### src/rtl/seg7_scan_driver_pkg.sv
// -----------------------------------------------------------------------------
// seg7_pkg
// Shared types and constants for the 7-segment scan driver.
//   state_e    : scan FSM states (IDLE, GAP, DRIVE)
//   SEG_OFF    : segment bus value with every segment dark (active-low)
//   AN_OFF     : anode mask with every digit disabled (active-low)
//   NUM_DIGITS : number of multiplexed digits
//   onehot_n() : active-low anode mask selecting a single digit
// -----------------------------------------------------------------------------
package seg7_pkg;

   typedef enum logic [1:0] {
      IDLE  = 2'd0,
      GAP   = 2'd1,
      DRIVE = 2'd2
   } state_e;

   localparam logic [7:0] SEG_OFF    = 8'hFF;
   localparam logic [3:0] AN_OFF     = 4'hF;
   localparam int         NUM_DIGITS = 4;

   function automatic logic [3:0] onehot_n(input logic [1:0] idx);
      logic [3:0] mask;
      mask      = AN_OFF;
      mask[idx] = 1'b0;
      return mask;
   endfunction

endpackage

### src/rtl/seg7_scan_driver_if.sv
// -----------------------------------------------------------------------------
// seg7_scan_driver_if
// Bundles the pattern-load handshake, control inputs and display outputs of
// the scan driver.
//   enable            : 1 = scan active, 0 = display dark
//   seg3_i..seg0_i    : active-low digit patterns (bit 7 = dp), seg3 leftmost
//   load_req/load_ack : request a shadow update / 1-cycle load acknowledge
//   blink_en          : per-digit blink enable
//   an_n, seg_n       : active-low anode enables and shared segment bus
//   frame_tick        : 1-cycle pulse after every frame boundary
// master = pattern source / display consumer, slave = scan driver.
// -----------------------------------------------------------------------------
interface seg7_scan_driver_if;

   logic       enable;
   logic [7:0] seg3_i;
   logic [7:0] seg2_i;
   logic [7:0] seg1_i;
   logic [7:0] seg0_i;
   logic       load_req;
   logic       load_ack;
   logic [3:0] blink_en;
   logic [3:0] an_n;
   logic [7:0] seg_n;
   logic       frame_tick;

   modport master (
      output enable, seg3_i, seg2_i, seg1_i, seg0_i, load_req, blink_en,
      input  load_ack, an_n, seg_n, frame_tick
   );

   modport slave (
      input  enable, seg3_i, seg2_i, seg1_i, seg0_i, load_req, blink_en,
      output load_ack, an_n, seg_n, frame_tick
   );

endinterface

### src/rtl/seg7_scan_driver_slot_counter.sv
// -----------------------------------------------------------------------------
// seg7_slot_counter
// Digit-slot timer. Counts 0..REFRESH_DIV-1 while run is high and wraps;
// holds at 0 while run is low.
//   clk, rst_n : clock, asynchronous active-low reset
//   run        : count enable; low clears the counter
//   gap_end    : counter is on the last dead-time cycle
//   slot_end   : counter is on the last cycle of the slot
//   in_gap     : counter is inside the dead-time window
// -----------------------------------------------------------------------------
module seg7_slot_counter #(
   parameter int REFRESH_DIV = 100000,
   parameter int DEADTIME    = 64
) (
   input  logic clk,
   input  logic rst_n,
   input  logic run,
   output logic gap_end,
   output logic slot_end,
   output logic in_gap
);

   localparam int CW = (REFRESH_DIV > 1) ? $clog2(REFRESH_DIV) : 1;

   logic [CW-1:0] cnt_q;
   logic [CW-1:0] cnt_d;

   always_comb begin
      cnt_d = cnt_q;
      if (!run) begin
         cnt_d = '0;
      end else if (slot_end) begin
         cnt_d = '0;
      end else begin
         cnt_d = cnt_q + CW'(1);
      end
   end

   always_ff @(posedge clk or negedge rst_n) begin
      if (!rst_n) begin
         cnt_q <= '0;
      end else begin
         cnt_q <= cnt_d;
      end
   end

   assign slot_end = (cnt_q == CW'(REFRESH_DIV - 1));
   assign gap_end  = (cnt_q == CW'(DEADTIME - 1));
   assign in_gap   = (cnt_q <  CW'(DEADTIME));

endmodule

### src/rtl/seg7_scan_driver.sv
// -----------------------------------------------------------------------------
// seg7_scan_driver
// Time-multiplexes four pre-encoded active-low digit patterns onto a shared
// segment bus with per-digit active-low anode enables. Patterns are copied
// into shadow registers only at frame boundaries so a frame never tears.
// Each digit slot starts with a dead-time window (all anodes off) to avoid
// ghosting; digits can blink with a half-period of BLINK_FRAMES frames.
//   clk   : system clock
//   rst_n : asynchronous active-low reset
//   bus   : seg7_scan_driver_if slave (enable, patterns, load handshake,
//           blink_en, an_n, seg_n, frame_tick)
// -----------------------------------------------------------------------------
module seg7_scan_driver
   import seg7_pkg::*;
#(
   parameter int REFRESH_DIV  = 100000,
   parameter int DEADTIME     = 64,
   parameter int BLINK_FRAMES = 250
) (
   input  logic                 clk,
   input  logic                 rst_n,
   seg7_scan_driver_if.slave    bus
);

   localparam int FW = (BLINK_FRAMES > 1) ? $clog2(BLINK_FRAMES) : 1;

   state_e     state_q,  state_d;
   logic [1:0] idx_q,    idx_d;
   logic [7:0] shadow_q [NUM_DIGITS];
   logic [7:0] shadow_d [NUM_DIGITS];
   logic       pending_q, pending_d;
   logic [FW-1:0] frame_cnt_q, frame_cnt_d;
   logic       blink_phase_q, blink_phase_d;
   logic [3:0] an_n_q,   an_n_d;
   logic [7:0] seg_n_q,  seg_n_d;
   logic       load_ack_q, load_ack_d;
   logic       frame_tick_q, frame_tick_d;

   logic       gap_end;
   logic       slot_end;
   logic       in_gap;
   logic       slot_run;
   logic       boundary;
   logic       load_now;
   logic       drive_on;

   // The slot counter only runs while scanning; IDLE and disable hold it at 0
   // so every restart begins at the first dead-time cycle.
   assign slot_run = bus.enable && (state_q != IDLE);

   seg7_slot_counter #(
      .REFRESH_DIV (REFRESH_DIV),
      .DEADTIME    (DEADTIME)
   ) u_slot_counter (
      .clk      (clk),
      .rst_n    (rst_n),
      .run      (slot_run),
      .gap_end  (gap_end),
      .slot_end (slot_end),
      .in_gap   (in_gap)
   );

   // A frame boundary is the last cycle of digit 3, or the restart from IDLE.
   // Disabling in the boundary cycle cancels it.
   assign boundary = bus.enable &&
                     ((state_q == IDLE) ||
                      ((state_q == DRIVE) && (idx_q == 2'd3) && slot_end));

   // A request arriving in the boundary cycle itself is honoured immediately.
   assign load_now = boundary && (pending_q || bus.load_req);

   assign drive_on = bus.enable && (state_q == DRIVE) && !in_gap;

   // Next-state logic
   always_comb begin
      state_d = state_q;
      idx_d   = idx_q;
      if (!bus.enable) begin
         state_d = IDLE;
         idx_d   = 2'd0;
      end else begin
         case (state_q)
            IDLE: begin
               state_d = GAP;
               idx_d   = 2'd0;
            end
            GAP: begin
               if (gap_end) begin
                  state_d = DRIVE;
               end
            end
            DRIVE: begin
               if (slot_end) begin
                  state_d = GAP;
                  idx_d   = idx_q + 2'd1;
               end
            end
            default: begin
               state_d = IDLE;
               idx_d   = 2'd0;
            end
         endcase
      end
   end

   // Shadows, load handshake and blink bookkeeping
   always_comb begin
      shadow_d      = shadow_q;
      pending_d     = pending_q;
      frame_cnt_d   = frame_cnt_q;
      blink_phase_d = blink_phase_q;

      if (load_now) begin
         shadow_d[3] = bus.seg3_i;
         shadow_d[2] = bus.seg2_i;
         shadow_d[1] = bus.seg1_i;
         shadow_d[0] = bus.seg0_i;
         pending_d   = 1'b0;
      end else if (bus.load_req) begin
         pending_d   = 1'b1;
      end

      // Blink phase survives a disable; only the frame count restarts.
      if (!bus.enable) begin
         frame_cnt_d = '0;
      end else if (boundary) begin
         if (frame_cnt_q == FW'(BLINK_FRAMES - 1)) begin
            frame_cnt_d   = '0;
            blink_phase_d = !blink_phase_q;
         end else begin
            frame_cnt_d   = frame_cnt_q + FW'(1);
         end
      end
   end

   // Registered outputs: they follow the current state by one cycle, so the
   // anode and segment buses always switch on the same clock edge.
   always_comb begin
      an_n_d       = AN_OFF;
      seg_n_d      = SEG_OFF;
      load_ack_d   = load_now;
      frame_tick_d = boundary;
      if (drive_on) begin
         seg_n_d = shadow_q[idx_q];
         if (!(bus.blink_en[idx_q] && blink_phase_q)) begin
            an_n_d = onehot_n(idx_q);
         end
      end
   end

   always_ff @(posedge clk or negedge rst_n) begin
      if (!rst_n) begin
         state_q       <= IDLE;
         idx_q         <= 2'd0;
         for (int k = 0; k < NUM_DIGITS; k++) begin
            shadow_q[k] <= SEG_OFF;
         end
         pending_q     <= 1'b0;
         frame_cnt_q   <= '0;
         blink_phase_q <= 1'b0;
         an_n_q        <= AN_OFF;
         seg_n_q       <= SEG_OFF;
         load_ack_q    <= 1'b0;
         frame_tick_q  <= 1'b0;
      end else begin
         state_q       <= state_d;
         idx_q         <= idx_d;
         shadow_q      <= shadow_d;
         pending_q     <= pending_d;
         frame_cnt_q   <= frame_cnt_d;
         blink_phase_q <= blink_phase_d;
         an_n_q        <= an_n_d;
         seg_n_q       <= seg_n_d;
         load_ack_q    <= load_ack_d;
         frame_tick_q  <= frame_tick_d;
      end
   end

   assign bus.an_n       = an_n_q;
   assign bus.seg_n      = seg_n_q;
   assign bus.load_ack   = load_ack_q;
   assign bus.frame_tick = frame_tick_q;

endmodule

### src/flat_wrapper.sv
// flat-port wrapper written by rule: the top's interface ports become plain ports
module seg7_scan_driver_flat import seg7_pkg::*;
#(
   parameter int REFRESH_DIV  = 100000,
   parameter int DEADTIME     = 64,
   parameter int BLINK_FRAMES = 250
)
  (clk, rst_n, bus_enable, bus_seg3_i, bus_seg2_i, bus_seg1_i, bus_seg0_i, bus_load_req, bus_blink_en, bus_load_ack, bus_an_n, bus_seg_n, bus_frame_tick);
  seg7_scan_driver_if bus_i ();
  input  logic clk;
  input  logic rst_n;
  input wire logic [$bits(bus_i.enable)-1:0] bus_enable;
  input wire logic [$bits(bus_i.seg3_i)-1:0] bus_seg3_i;
  input wire logic [$bits(bus_i.seg2_i)-1:0] bus_seg2_i;
  input wire logic [$bits(bus_i.seg1_i)-1:0] bus_seg1_i;
  input wire logic [$bits(bus_i.seg0_i)-1:0] bus_seg0_i;
  input wire logic [$bits(bus_i.load_req)-1:0] bus_load_req;
  input wire logic [$bits(bus_i.blink_en)-1:0] bus_blink_en;
  output wire logic [$bits(bus_i.load_ack)-1:0] bus_load_ack;
  output wire logic [$bits(bus_i.an_n)-1:0] bus_an_n;
  output wire logic [$bits(bus_i.seg_n)-1:0] bus_seg_n;
  output wire logic [$bits(bus_i.frame_tick)-1:0] bus_frame_tick;
  assign bus_i.enable = bus_enable;
  assign bus_i.seg3_i = bus_seg3_i;
  assign bus_i.seg2_i = bus_seg2_i;
  assign bus_i.seg1_i = bus_seg1_i;
  assign bus_i.seg0_i = bus_seg0_i;
  assign bus_i.load_req = bus_load_req;
  assign bus_i.blink_en = bus_blink_en;
  assign bus_load_ack = bus_i.load_ack;
  assign bus_an_n = bus_i.an_n;
  assign bus_seg_n = bus_i.seg_n;
  assign bus_frame_tick = bus_i.frame_tick;
  seg7_scan_driver #(.REFRESH_DIV(REFRESH_DIV), .DEADTIME(DEADTIME), .BLINK_FRAMES(BLINK_FRAMES)) u_core (.clk(clk), .rst_n(rst_n), .bus(bus_i));
endmodule
### config.mk
export PLATFORM = ihp-sg13g2
export DESIGN_NAME = seg7_scan_driver_flat
export DESIGN_NICKNAME = d
export VERILOG_FILES = /design/src/rtl/seg7_scan_driver_pkg.sv /design/src/rtl/seg7_scan_driver_if.sv /design/src/rtl/seg7_scan_driver_slot_counter.sv /design/src/rtl/seg7_scan_driver.sv /design/src/flat_wrapper.sv
export SDC_FILE = /design/constraint.sdc
export NUM_CORES = 1
export LEC_CHECK = 0
export BUFFER_PORTS_ARGS = -buffer_cell sg13g2_buf_2
export CORE_ASPECT_RATIO = 0.6
export CORE_MARGIN = 25
export CORE_UTILIZATION = 60
export CTS_CLUSTER_DIAMETER = 150
export DETAILED_ROUTE_END_ITERATION = 8
export PLACE_DENSITY = 0.87
export SYNTH_ARGS = -nofsm -noshare
export SYNTH_HDL_FRONTEND = slang
export SYNTH_SLANG_ARGS = --single-unit
### constraint.sdc
create_clock -name clk -period 2.1 [get_ports clk]
set_input_delay 0.21 -clock clk [delete_from_list [all_inputs] [get_ports clk]]
set_output_delay 0.21 -clock clk [all_outputs]
set_load 0.05 [all_outputs]
==> results of run 1 <==
## critical path, cell delays in order (launching register included)
cell and delay, ns:
dfrbpq_1 0.22, nor4_2 0.23, and4_1 0.22, a21o_2 0.14, nand3b_1 0.16, buf_1 0.17
buf_1 0.17, o21ai_1 0.13
## where the power goes
| group | internal [mW] | switching, mW |
|---|---|---|
| combinational | 0.0941 | 0.0897 |
| clock | 0.577 | 0.354 |
| sequential | 2.11 | 0.0416 |
## through the flow
step / utilization / hold WS, ns / area, um^2 / power [mW] / cells
2_1_floorplan: - / 0.262 / 6260 / 2.25 / 323
3_3_place_gp: 0.689 / 0.273 / 6830 / 2.32 / 393
3_5_place_dp: 0.689 / 0.278 / 6830 / 2.34 / 393
4_1_cts: 0.731 / 0.00276 / 7240 / 3.27 / 413
5_1_grt: 0.747 / -0.00526 / 7400 / 3.37 / 423
6_report: 0.747 / 0.0213 / 7400 / 3.27 / 423
## worst min path at each step
stage	startpoint	endpoint	cells past startpoint
2_1_floorplan	u_core.shadow_q[16]	u_core.shadow_q[16]	2
3_3_place_gp	u_core.shadow_q[6]	u_core.shadow_q[6]	2
3_5_place_dp	u_core.shadow_q[20]	u_core.shadow_q[20]	2
4_1_cts	bus_seg1_i[5]	u_core.shadow_q[21]	2
5_1_grt	bus_seg3_i[5]	u_core.shadow_q[5]	2
6_report	bus_seg2_i[5]	u_core.shadow_q[13]	2
## metal layers
layer,vias to the layer above,routed length [um],GRT usage
Metal5,-,0,0
Metal4,0,199,0.000796
Metal1,1349,-,-
Metal3,54,4950,0.106
Metal2,1190,5870,0.160
## timing repair
action	CTS	global route
gates resized for setup	0	0
hold buffers	0	10
setup buffers	0	0
hold endpoints to repair	0	10
setup endpoints to repair	0	0
## sequential cells by signal, summed over array words and instances, names as in the netlist
name	flops
u_core.bus.load_ack	1
u_core.state_q	2
u_core.pending_q	1
u_core.idx_q	2
u_core.bus.frame_tick	1
u_core.bus.seg_n	8
u_core.blink_phase_q	1
u_core.frame_cnt_q	8
u_core.bus.an_n	4
u_core.u_slot_counter.cnt_q	17
u_core.shadow_q	32
## layout make-up
class,instances,area (um^2),area share
flip-flops and latches,77,3770,0.510
clock buffers,17,392,0.0530
repair buffers,93,873,0.118
multi-input cells,211,2230,0.301
inverters,22,120,0.0162
clock inverters,3,16.3,0.00221
## kinds of logic after synthesis
family	share of synthesized area
AO/OA/AOI/OAI	0.0638
AND/OR/NAND/NOR	0.188
XOR/XNOR	0.0557
multiplexers	0.0487
flip-flops	0.603
buffers and inverters	0.0414
## synthesized netlist by cell type (all sizes together), types with 2 or more instances
cell type   n  area [um^2]
o21ai      37          336
xnor2      19          276
nand4       7         76.2
buf        13          140
and2        7         63.5
nor2       37          269
nor4        9          109
a21o        2         27.2
nand2b      3         27.2
dfrbpq     77         3770
nand3b      2         25.4
nor2b       9         81.6
nand3       5         45.4
nor3        7         63.5
inv        22          120
xor2        5         72.6
mux4        8          305
a21oi       4         36.3
and4        4         58.1
nand2      41          298
and3        3         38.1
==> metrics.md, run 1 <==
| Metric | Value |
|---|---|
| Status | `finished, violations left` |
| Failing checks | `fanout limit` |
| Cell Area, Synth | `approximately 6300 um^2` |
| First-pass GRT wire length | `roughly 17 mm` |
| Die area | `~23,000 um^2` |
| Commonest non-fill, non-tap cells in the layout | `77 x dfrbpq_1, 55 x buf_2, 41 x nand2_1` |
| CP arrival | `roughly 1.8 ns` |
| Final WS setup | `0.523 ns` |
| Clock buffer depth | `2` |
| Tightest Hold Check Type | `in2reg` |
| Setup violators final | `0` |
| Worst-case reg-to-reg path depth | `7` |
| Final ANT Viol Nets | `0` |
| Crit path launch | `u_core.u_slot_counter.cnt_q[12]` |
| LEAKAGE | `211 nW` |
| All-Layer GR Usage | `0.0648` |
| Vias in the first global route | `between 2,000 and 3,000` |
| Tap cells | `0` |
| Crit end category | `flop` |
| Clock sinks | `a little under 80` |
| Critical path peak fanout | `8` |
| DP Worst Slack | `between 0.5 and 0.6 ns` |
| CP required | `about 2.3 ns` |
| Setup TNS | `0 ns` |
| Clock transition at path regs | `0.03 ns` |
| Root Driver | `buf_4` |
| Pin count of the biggest net entering global routing | `17` |
| Mapped Cells | `~320` |
| Fraction of layout cells with a size suffix above 1 | `0.177` |
| Nets | `about 460` |
| IO Pins | `54` |
| Crit path launch type | `flop` |
| CTS tree | `done` |
| #FFs+latches synth | `77` |
| Seq/Total Area, Yosys | `0.603` |
| Reg2reg setup slack | `around 0.52 ns` |
| WS Path Type | `reg2reg` |
| FF-to-FF Start | `u_core.u_slot_counter.cnt_q[12]` |
| Slew Viols, Final | `0` |
| Crit Reg-Reg Endpoint | `u_core.shadow_q[7]` |
| Avg Cell Area, Syn | `slightly below 20 um^2` |
| Dpl hpwl | `8.45 mm` |
| Via count | `about 2,600` |
| Initial antenna violation count | `0` |
| Rows | `20` |
| Area grow syn2layout | `18.2%` |
| Worst Setup EP | `u_core.shadow_q[7]` |
| WL per Instance | `~26 um` |
| Die height | `about 130 um` |
| Core area | `between 9000 and 10,000 um^2` |
| Worst-Skew Late Latency | `roughly 0.33 ns` |
| CTS H-Tree Depth | `4` |
| Crit path time final | `between 1.5 and 2 ns` |
| Cell Pwr Density | `~440 nW/um^2` |
| GP Congestion | `around 0.53` |
| Port Buffer Count | `53` |
| RSZ-0062 raised after global routing | `no` |
| Initial core utilization | `0.632` |
| F_max | `about 630 MHz` |
| Fill count | `391` |
| Drt drc | `0` |
| CTS Buf Count | `17` |
| Warnings from Yosys | `1` |
| Most common cell after layout, fill and taps aside | `dfrbpq_1` |
| Vias per cell | `6.13` |
| Part of the cycle the worst path needs | `0.751` |
| Synth unique cells | `27` |
| Max-Cap Viols | `0` |
| DRT Pass-1 Iters | `4` |
| Routed WL | `about 11 mm` |
| N_diodes | `0` |
| VDD IR max | `about 9.6 mV` |
| Normalized max-slew margin | `0.826` |
| Fin. Hold Viols | `0` |
| Top FF cell, synth | `dfrbpq_1` |
| Die width | `about 180 um` |
| Max-fanout violation count | `1` |
| Syn nets | `roughly 360` |
| Clock Skew | `0.00276 ns` |
| 1st-iter DRT viols | `176` |
| Slew @ Worst Pin | `~0.44 ns` |
| Total global routing overflow | `0` |
Note: power is estimated with default switching activity, not from simulation.
==> run 2: changes to the inputs <==
--- a/config.mk
+++ b/config.mk
@@ -5,13 +5,14 @@
 export SDC_FILE = /design/constraint.sdc
 export NUM_CORES = 1
 export LEC_CHECK = 0
+export ABC_AREA = 1
 export BUFFER_PORTS_ARGS = -buffer_cell sg13g2_buf_2
 export CORE_ASPECT_RATIO = 0.6
 export CORE_MARGIN = 25
-export CORE_UTILIZATION = 60
+export CORE_UTILIZATION = 51
 export CTS_CLUSTER_DIAMETER = 150
 export DETAILED_ROUTE_END_ITERATION = 8
-export PLACE_DENSITY = 0.87
+export PLACE_DENSITY = 0.79
 export SYNTH_ARGS = -nofsm -noshare
 export SYNTH_HDL_FRONTEND = slang
 export SYNTH_SLANG_ARGS = --single-unit
==> constraint.sdc (replaced) <==
create_clock -name clk -period 1.4 [get_ports clk]
set_input_delay 0.14 -clock clk [delete_from_list [all_inputs] [get_ports clk]]
set_output_delay 0.14 -clock clk [all_outputs]
set_load 0.05 [all_outputs]
==> run 2 against run 1 <==
  * The run ends with fanout limit, setup timing unresolved
  * Area after synthesis down 0.96%
  * Critical path depth up 5
  * Worst setup slack worse by 0.69 ns
  * Power up 100%
  * Cell area up 20%
  * Clock skew up 0.0066 ns
  * Final cell count up 27%
  * Combinational power rose to 3.6 times the previous value
  * Sequential cell count unchanged
==> metrics.md, run 2 <==
| Metric | Value |
|---|---|
| Status | `finished, violations left (unchanged)` |
| Failing checks | `fanout limit, setup timing (was fanout limit)` |
| Max-Cap Viols | `0 (unchanged)` |
| Post-route cell area | `8870 um^2 (was 7400 um^2)` |
| Sequential Power Share | `0.529 (was 0.659)` |
| Fill count | `446 (was 391)` |
| Cell Pwr Density | `744 nW/um^2 (was 441 nW/um^2)` |
| Initial antenna violation count | `0 (unchanged)` |
| IO Pins | `54 (unchanged)` |
| Most common cell in the netlist | `dfrbpq_1 (unchanged)` |
| GP Congestion | `0.491 (was 0.532)` |
| Tap cells | `0 (unchanged)` |
| First-pass GRT wire length | `22.8 mm (was 17.0 mm)` |
| Power share of the clock group | `0.371 (was 0.285)` |
| Via count | `3,289 (was 2,593)` |
| Drt drc | `0 (unchanged)` |
| Mapped Cells | `370 (was 323)` |
| Clock sinks | `77 (unchanged)` |
| Max reg flops | `32 (unchanged)` |
| Avg Cell Area, Syn | `16.8 um^2 (was 19.4 um^2)` |
| 1st-iter DRT viols | `325 (was 176)` |
| CTS tree | `done (unchanged)` |
| Clock transition at path regs | `0.03 ns (about the same)` |
| VDD IR max | `14.6 mV (was 9.61 mV)` |
| Rows | `22 (was 20)` |
| Tightest Hold Check Type | `in2reg (unchanged)` |
| Crit path time final | `1.57 ns (was 1.58 ns)` |
| Fraction of layout cells with a size suffix above 1 | `0.223 (was 0.177)` |
| Synth top area share | `0.608 (was 0.603)` |
| Vias in the first global route | `3,252 (was 2,657)` |
| Core Util, Final | `0.753 (was 0.747)` |
| RSZ-0062 raised after global routing | `yes (was no)` |
| Sw frac | `0.182 (was 0.149)` |
| Slew Viols, Final | `0 (unchanged)` |
| Most common cell after layout, fill and taps aside | `dfrbpq_1 (unchanged)` |
| Internal | `5.40 mW (was 2.78 mW)` |
| Clock buffer depth | `2 (unchanged)` |
| Synth unique cells | `22 (was 27)` |
| Area grow syn2layout | `43.0% (was 18.2%)` |
| N_diodes | `0 (unchanged)` |
| Combinational share of power | `0.099 (was 0.056)` |
| Die width | `192 um (was 182 um)` |
| Top cells by area, synth | `dfrbpq_1 61%, o21ai_1 7.9%, nor2_1 6.0% (was dfrbpq_1 60%, o21ai_1 5.4%, mux4_1 4.9%)` |
| Max-fanout violation count | `1 (unchanged)` |
| Dpl hpwl | `9.46 mm (was 8.45 mm)` |
| Initial core utilization | `0.527 (was 0.632)` |
| Critical path peak fanout | `5 (was 8)` |
| Top FF cell, synth | `dfrbpq_1 (unchanged)` |
| Crit end category | `flop (unchanged)` |
| All-Layer GR Usage | `0.0798 (was 0.0648)` |
| Root Driver | `buf_8 (was buf_4)` |
| Die height | `135 um (was 129 um)` |
| Most flop-heavy register | `u_core.shadow_q (unchanged)` |
| Normalized max-slew margin | `0.891 (was 0.826)` |
| Vias per cell | `6.11 (was 6.13)` |
| Hold WS | `0.00487 ns (was 0.0213 ns)` |
| Routed WL | `15.3 mm (was 11.0 mm)` |
| Pin count of the biggest net entering global routing | `17 (unchanged)` |
| DP Worst Slack | `-0.0909 ns (was 0.563 ns)` |
| Setup violators final | `36 (was 0)` |
| CTS Buf Count | `17 (unchanged)` |
| Area leader, netlist | `dfrbpq_1 (unchanged)` |
| Warnings from Yosys | `1 (unchanged)` |
| Slew @ Worst Pin | `0.272 ns (was 0.437 ns)` |
| Top cells by count, synth | `77 x dfrbpq_1, 54 x o21ai_1, 53 x inv_1, 51 x nor2_1, 47 x nand2_1 (was 77 x dfrbpq_1, 41 x nand2_1, 37 x nor2_1, 37 x o21ai_1, 22 x inv_1)` |
| Worst-Skew Late Latency | `0.30 ns (was 0.33 ns)` |
| Seq/Total Area, Yosys | `0.608 (was 0.603)` |
| F_max | `639 MHz (was 634 MHz)` |
| DRT Pass-1 Iters | `4 (unchanged)` |
| #FFs+latches synth | `77 (unchanged)` |
| Final ANT Viol Nets | `0 (unchanged)` |
| Final WS setup | `-0.166 ns (was 0.523 ns)` |
| CP arrival | `1.73 ns (was 1.76 ns)` |
| Port Buffer Count | `53 (unchanged)` |
| CTS H-Tree Depth | `4 (unchanged)` |
| Syn nets | `410 (was 363)` |
| Setup TNS | `-3.74 ns (was 0 ns)` |
| WS Path Type | `reg2reg (unchanged)` |
| CP required | `1.56 ns (was 2.29 ns)` |
| Cell Area, Synth | `6200 um^2 (was 6260 um^2)` |
| Crit path launch type | `flop (unchanged)` |
| Total global routing overflow | `0 (unchanged)` |
| Placed cell area | `7090 um^2 (was 6830 um^2)` |
| WL per Instance | `28.5 um (was 26.1 um)` |
| Biggest regs | `u_core.shadow_q: 32 flops, u_core.u_slot_counter.cnt_q: 17 flops (unchanged)` |
| Commonest non-fill, non-tap cells in the layout | `73 x dfrbpq_1, 57 x buf_2, 56 x buf_1 (was 77 x dfrbpq_1, 55 x buf_2, 41 x nand2_1)` |
| Clock Skew | `0.00937 ns (was 0.00276 ns)` |
| LEAKAGE | `270 nW (was 211 nW)` |
| P_sw | `1.20 mW (was 485 uW)` |
| Core area | `11,800 um^2 (was 9910 um^2)` |
| Part of the cycle the worst path needs | `1.12 (was 0.751)` |
| Nets | `577 (was 462)` |
| Die area | `26,000 um^2 (was 23,500 um^2)` |
| Fin. Hold Viols | `0 (unchanged)` |
run 2: changes by cell type after synthesis, sizes merged, moves of 4 or more:
cell    change
inv        +31
o21ai      +17
nor2       +14
xnor2      -14
nor3       +13
mux4        -8
and2        -7
nand2       +7
nand2b      +6
nand3       +6
nor2b       -6
and4        -4
xor2        -4
run 2: layout make-up:
type                       instances  area (um^2)  area share
timing repair buffer             158         1920       0.216
inverter                          53          292      0.0330
clock buffer                      17          749      0.0845
sequential                        77         3780       0.426
multi-input combinational        230         2110       0.238
clock inverter                     3         16.3     0.00184
run 2: path summary, 6_finish.rpt:
kind	startpoint	depth (start not counted)	slack, ns	end
setup / recovery	u_core.u_slot_counter.cnt_q[14]	12	-0.17	u_core.shadow_q[2]
hold / removal	bus_seg1_i[6]	2	0.005	u_core.shadow_q[22]
setup reg to reg	u_core.u_slot_counter.cnt_q[14]	12	-0.17	u_core.shadow_q[2]
hold reg to reg	u_core.shadow_q[30]	2	0.29	u_core.shadow_q[30]
max in group asynchronous	rst_n	3	0.81	u_core.bus.seg_n[4]
min in group asynchronous	rst_n	2	0.20	u_core.shadow_q[17]
run 2: routing by layer:
metal	up-vias	track usage	share of wire	routed length, um
Metal5	-	0	0	0
Metal1	1612	-	-	-
Metal4	0	0.00194	0.058	894
Metal3	145	0.114	0.40	6100
Metal2	1532	0.217	0.54	8330
run 2: worst max-delay path, stage by stage, from the launching register on:
cell,delay (ns)
dfrbpq_1,0.18
inv_1,0.07
nand4_1,0.15
nor4_2,0.18
nand3_1,0.12
o21ai_1,0.06
nand2_1,0.10
inv_2,0.07
nand2_2,0.11
buf_1,0.11
buf_8,0.09
buf_8,0.08
o21ai_1,0.10
run 2: through the flow:
stage                     total power [mW]  instances
after detailed placement              3.92        475
final                                 6.60        538
after global placement                3.89        475
after floorplan                       3.71        370
after global routing                  6.77        538
after CTS                             6.52        526
run 2: logic make-up after synthesis:
group,share of synthesized area
simple gates,0.224
flops,0.608
buf+inv,0.0653
compound gates,0.0887
xor+xnor,0.0140
run 2: repair_timing:
action,4_1_cts,5_1_grt
pin swaps,12,12
endpoints found under the setup margin,37,53
hold endpoints to repair,27,2
hold buffers,27,2
gates resized for setup,32,22
setup buffers,5,16
run 2: power groups by stage:
| stage | clock network [mW] | registers, mW | logic, mW |
|---|---|---|---|
| 5_1_grt | 2.56 | 3.51 | 0.703 |
| 6_report | 2.45 | 3.49 | 0.656 |
| 3_5_place_dp | 0 | 3.49 | 0.433 |
| 3_3_place_gp | 0 | 3.48 | 0.406 |
| 2_1_floorplan | 0 | 3.46 | 0.251 |
| 4_1_cts | 2.45 | 3.48 | 0.601 |
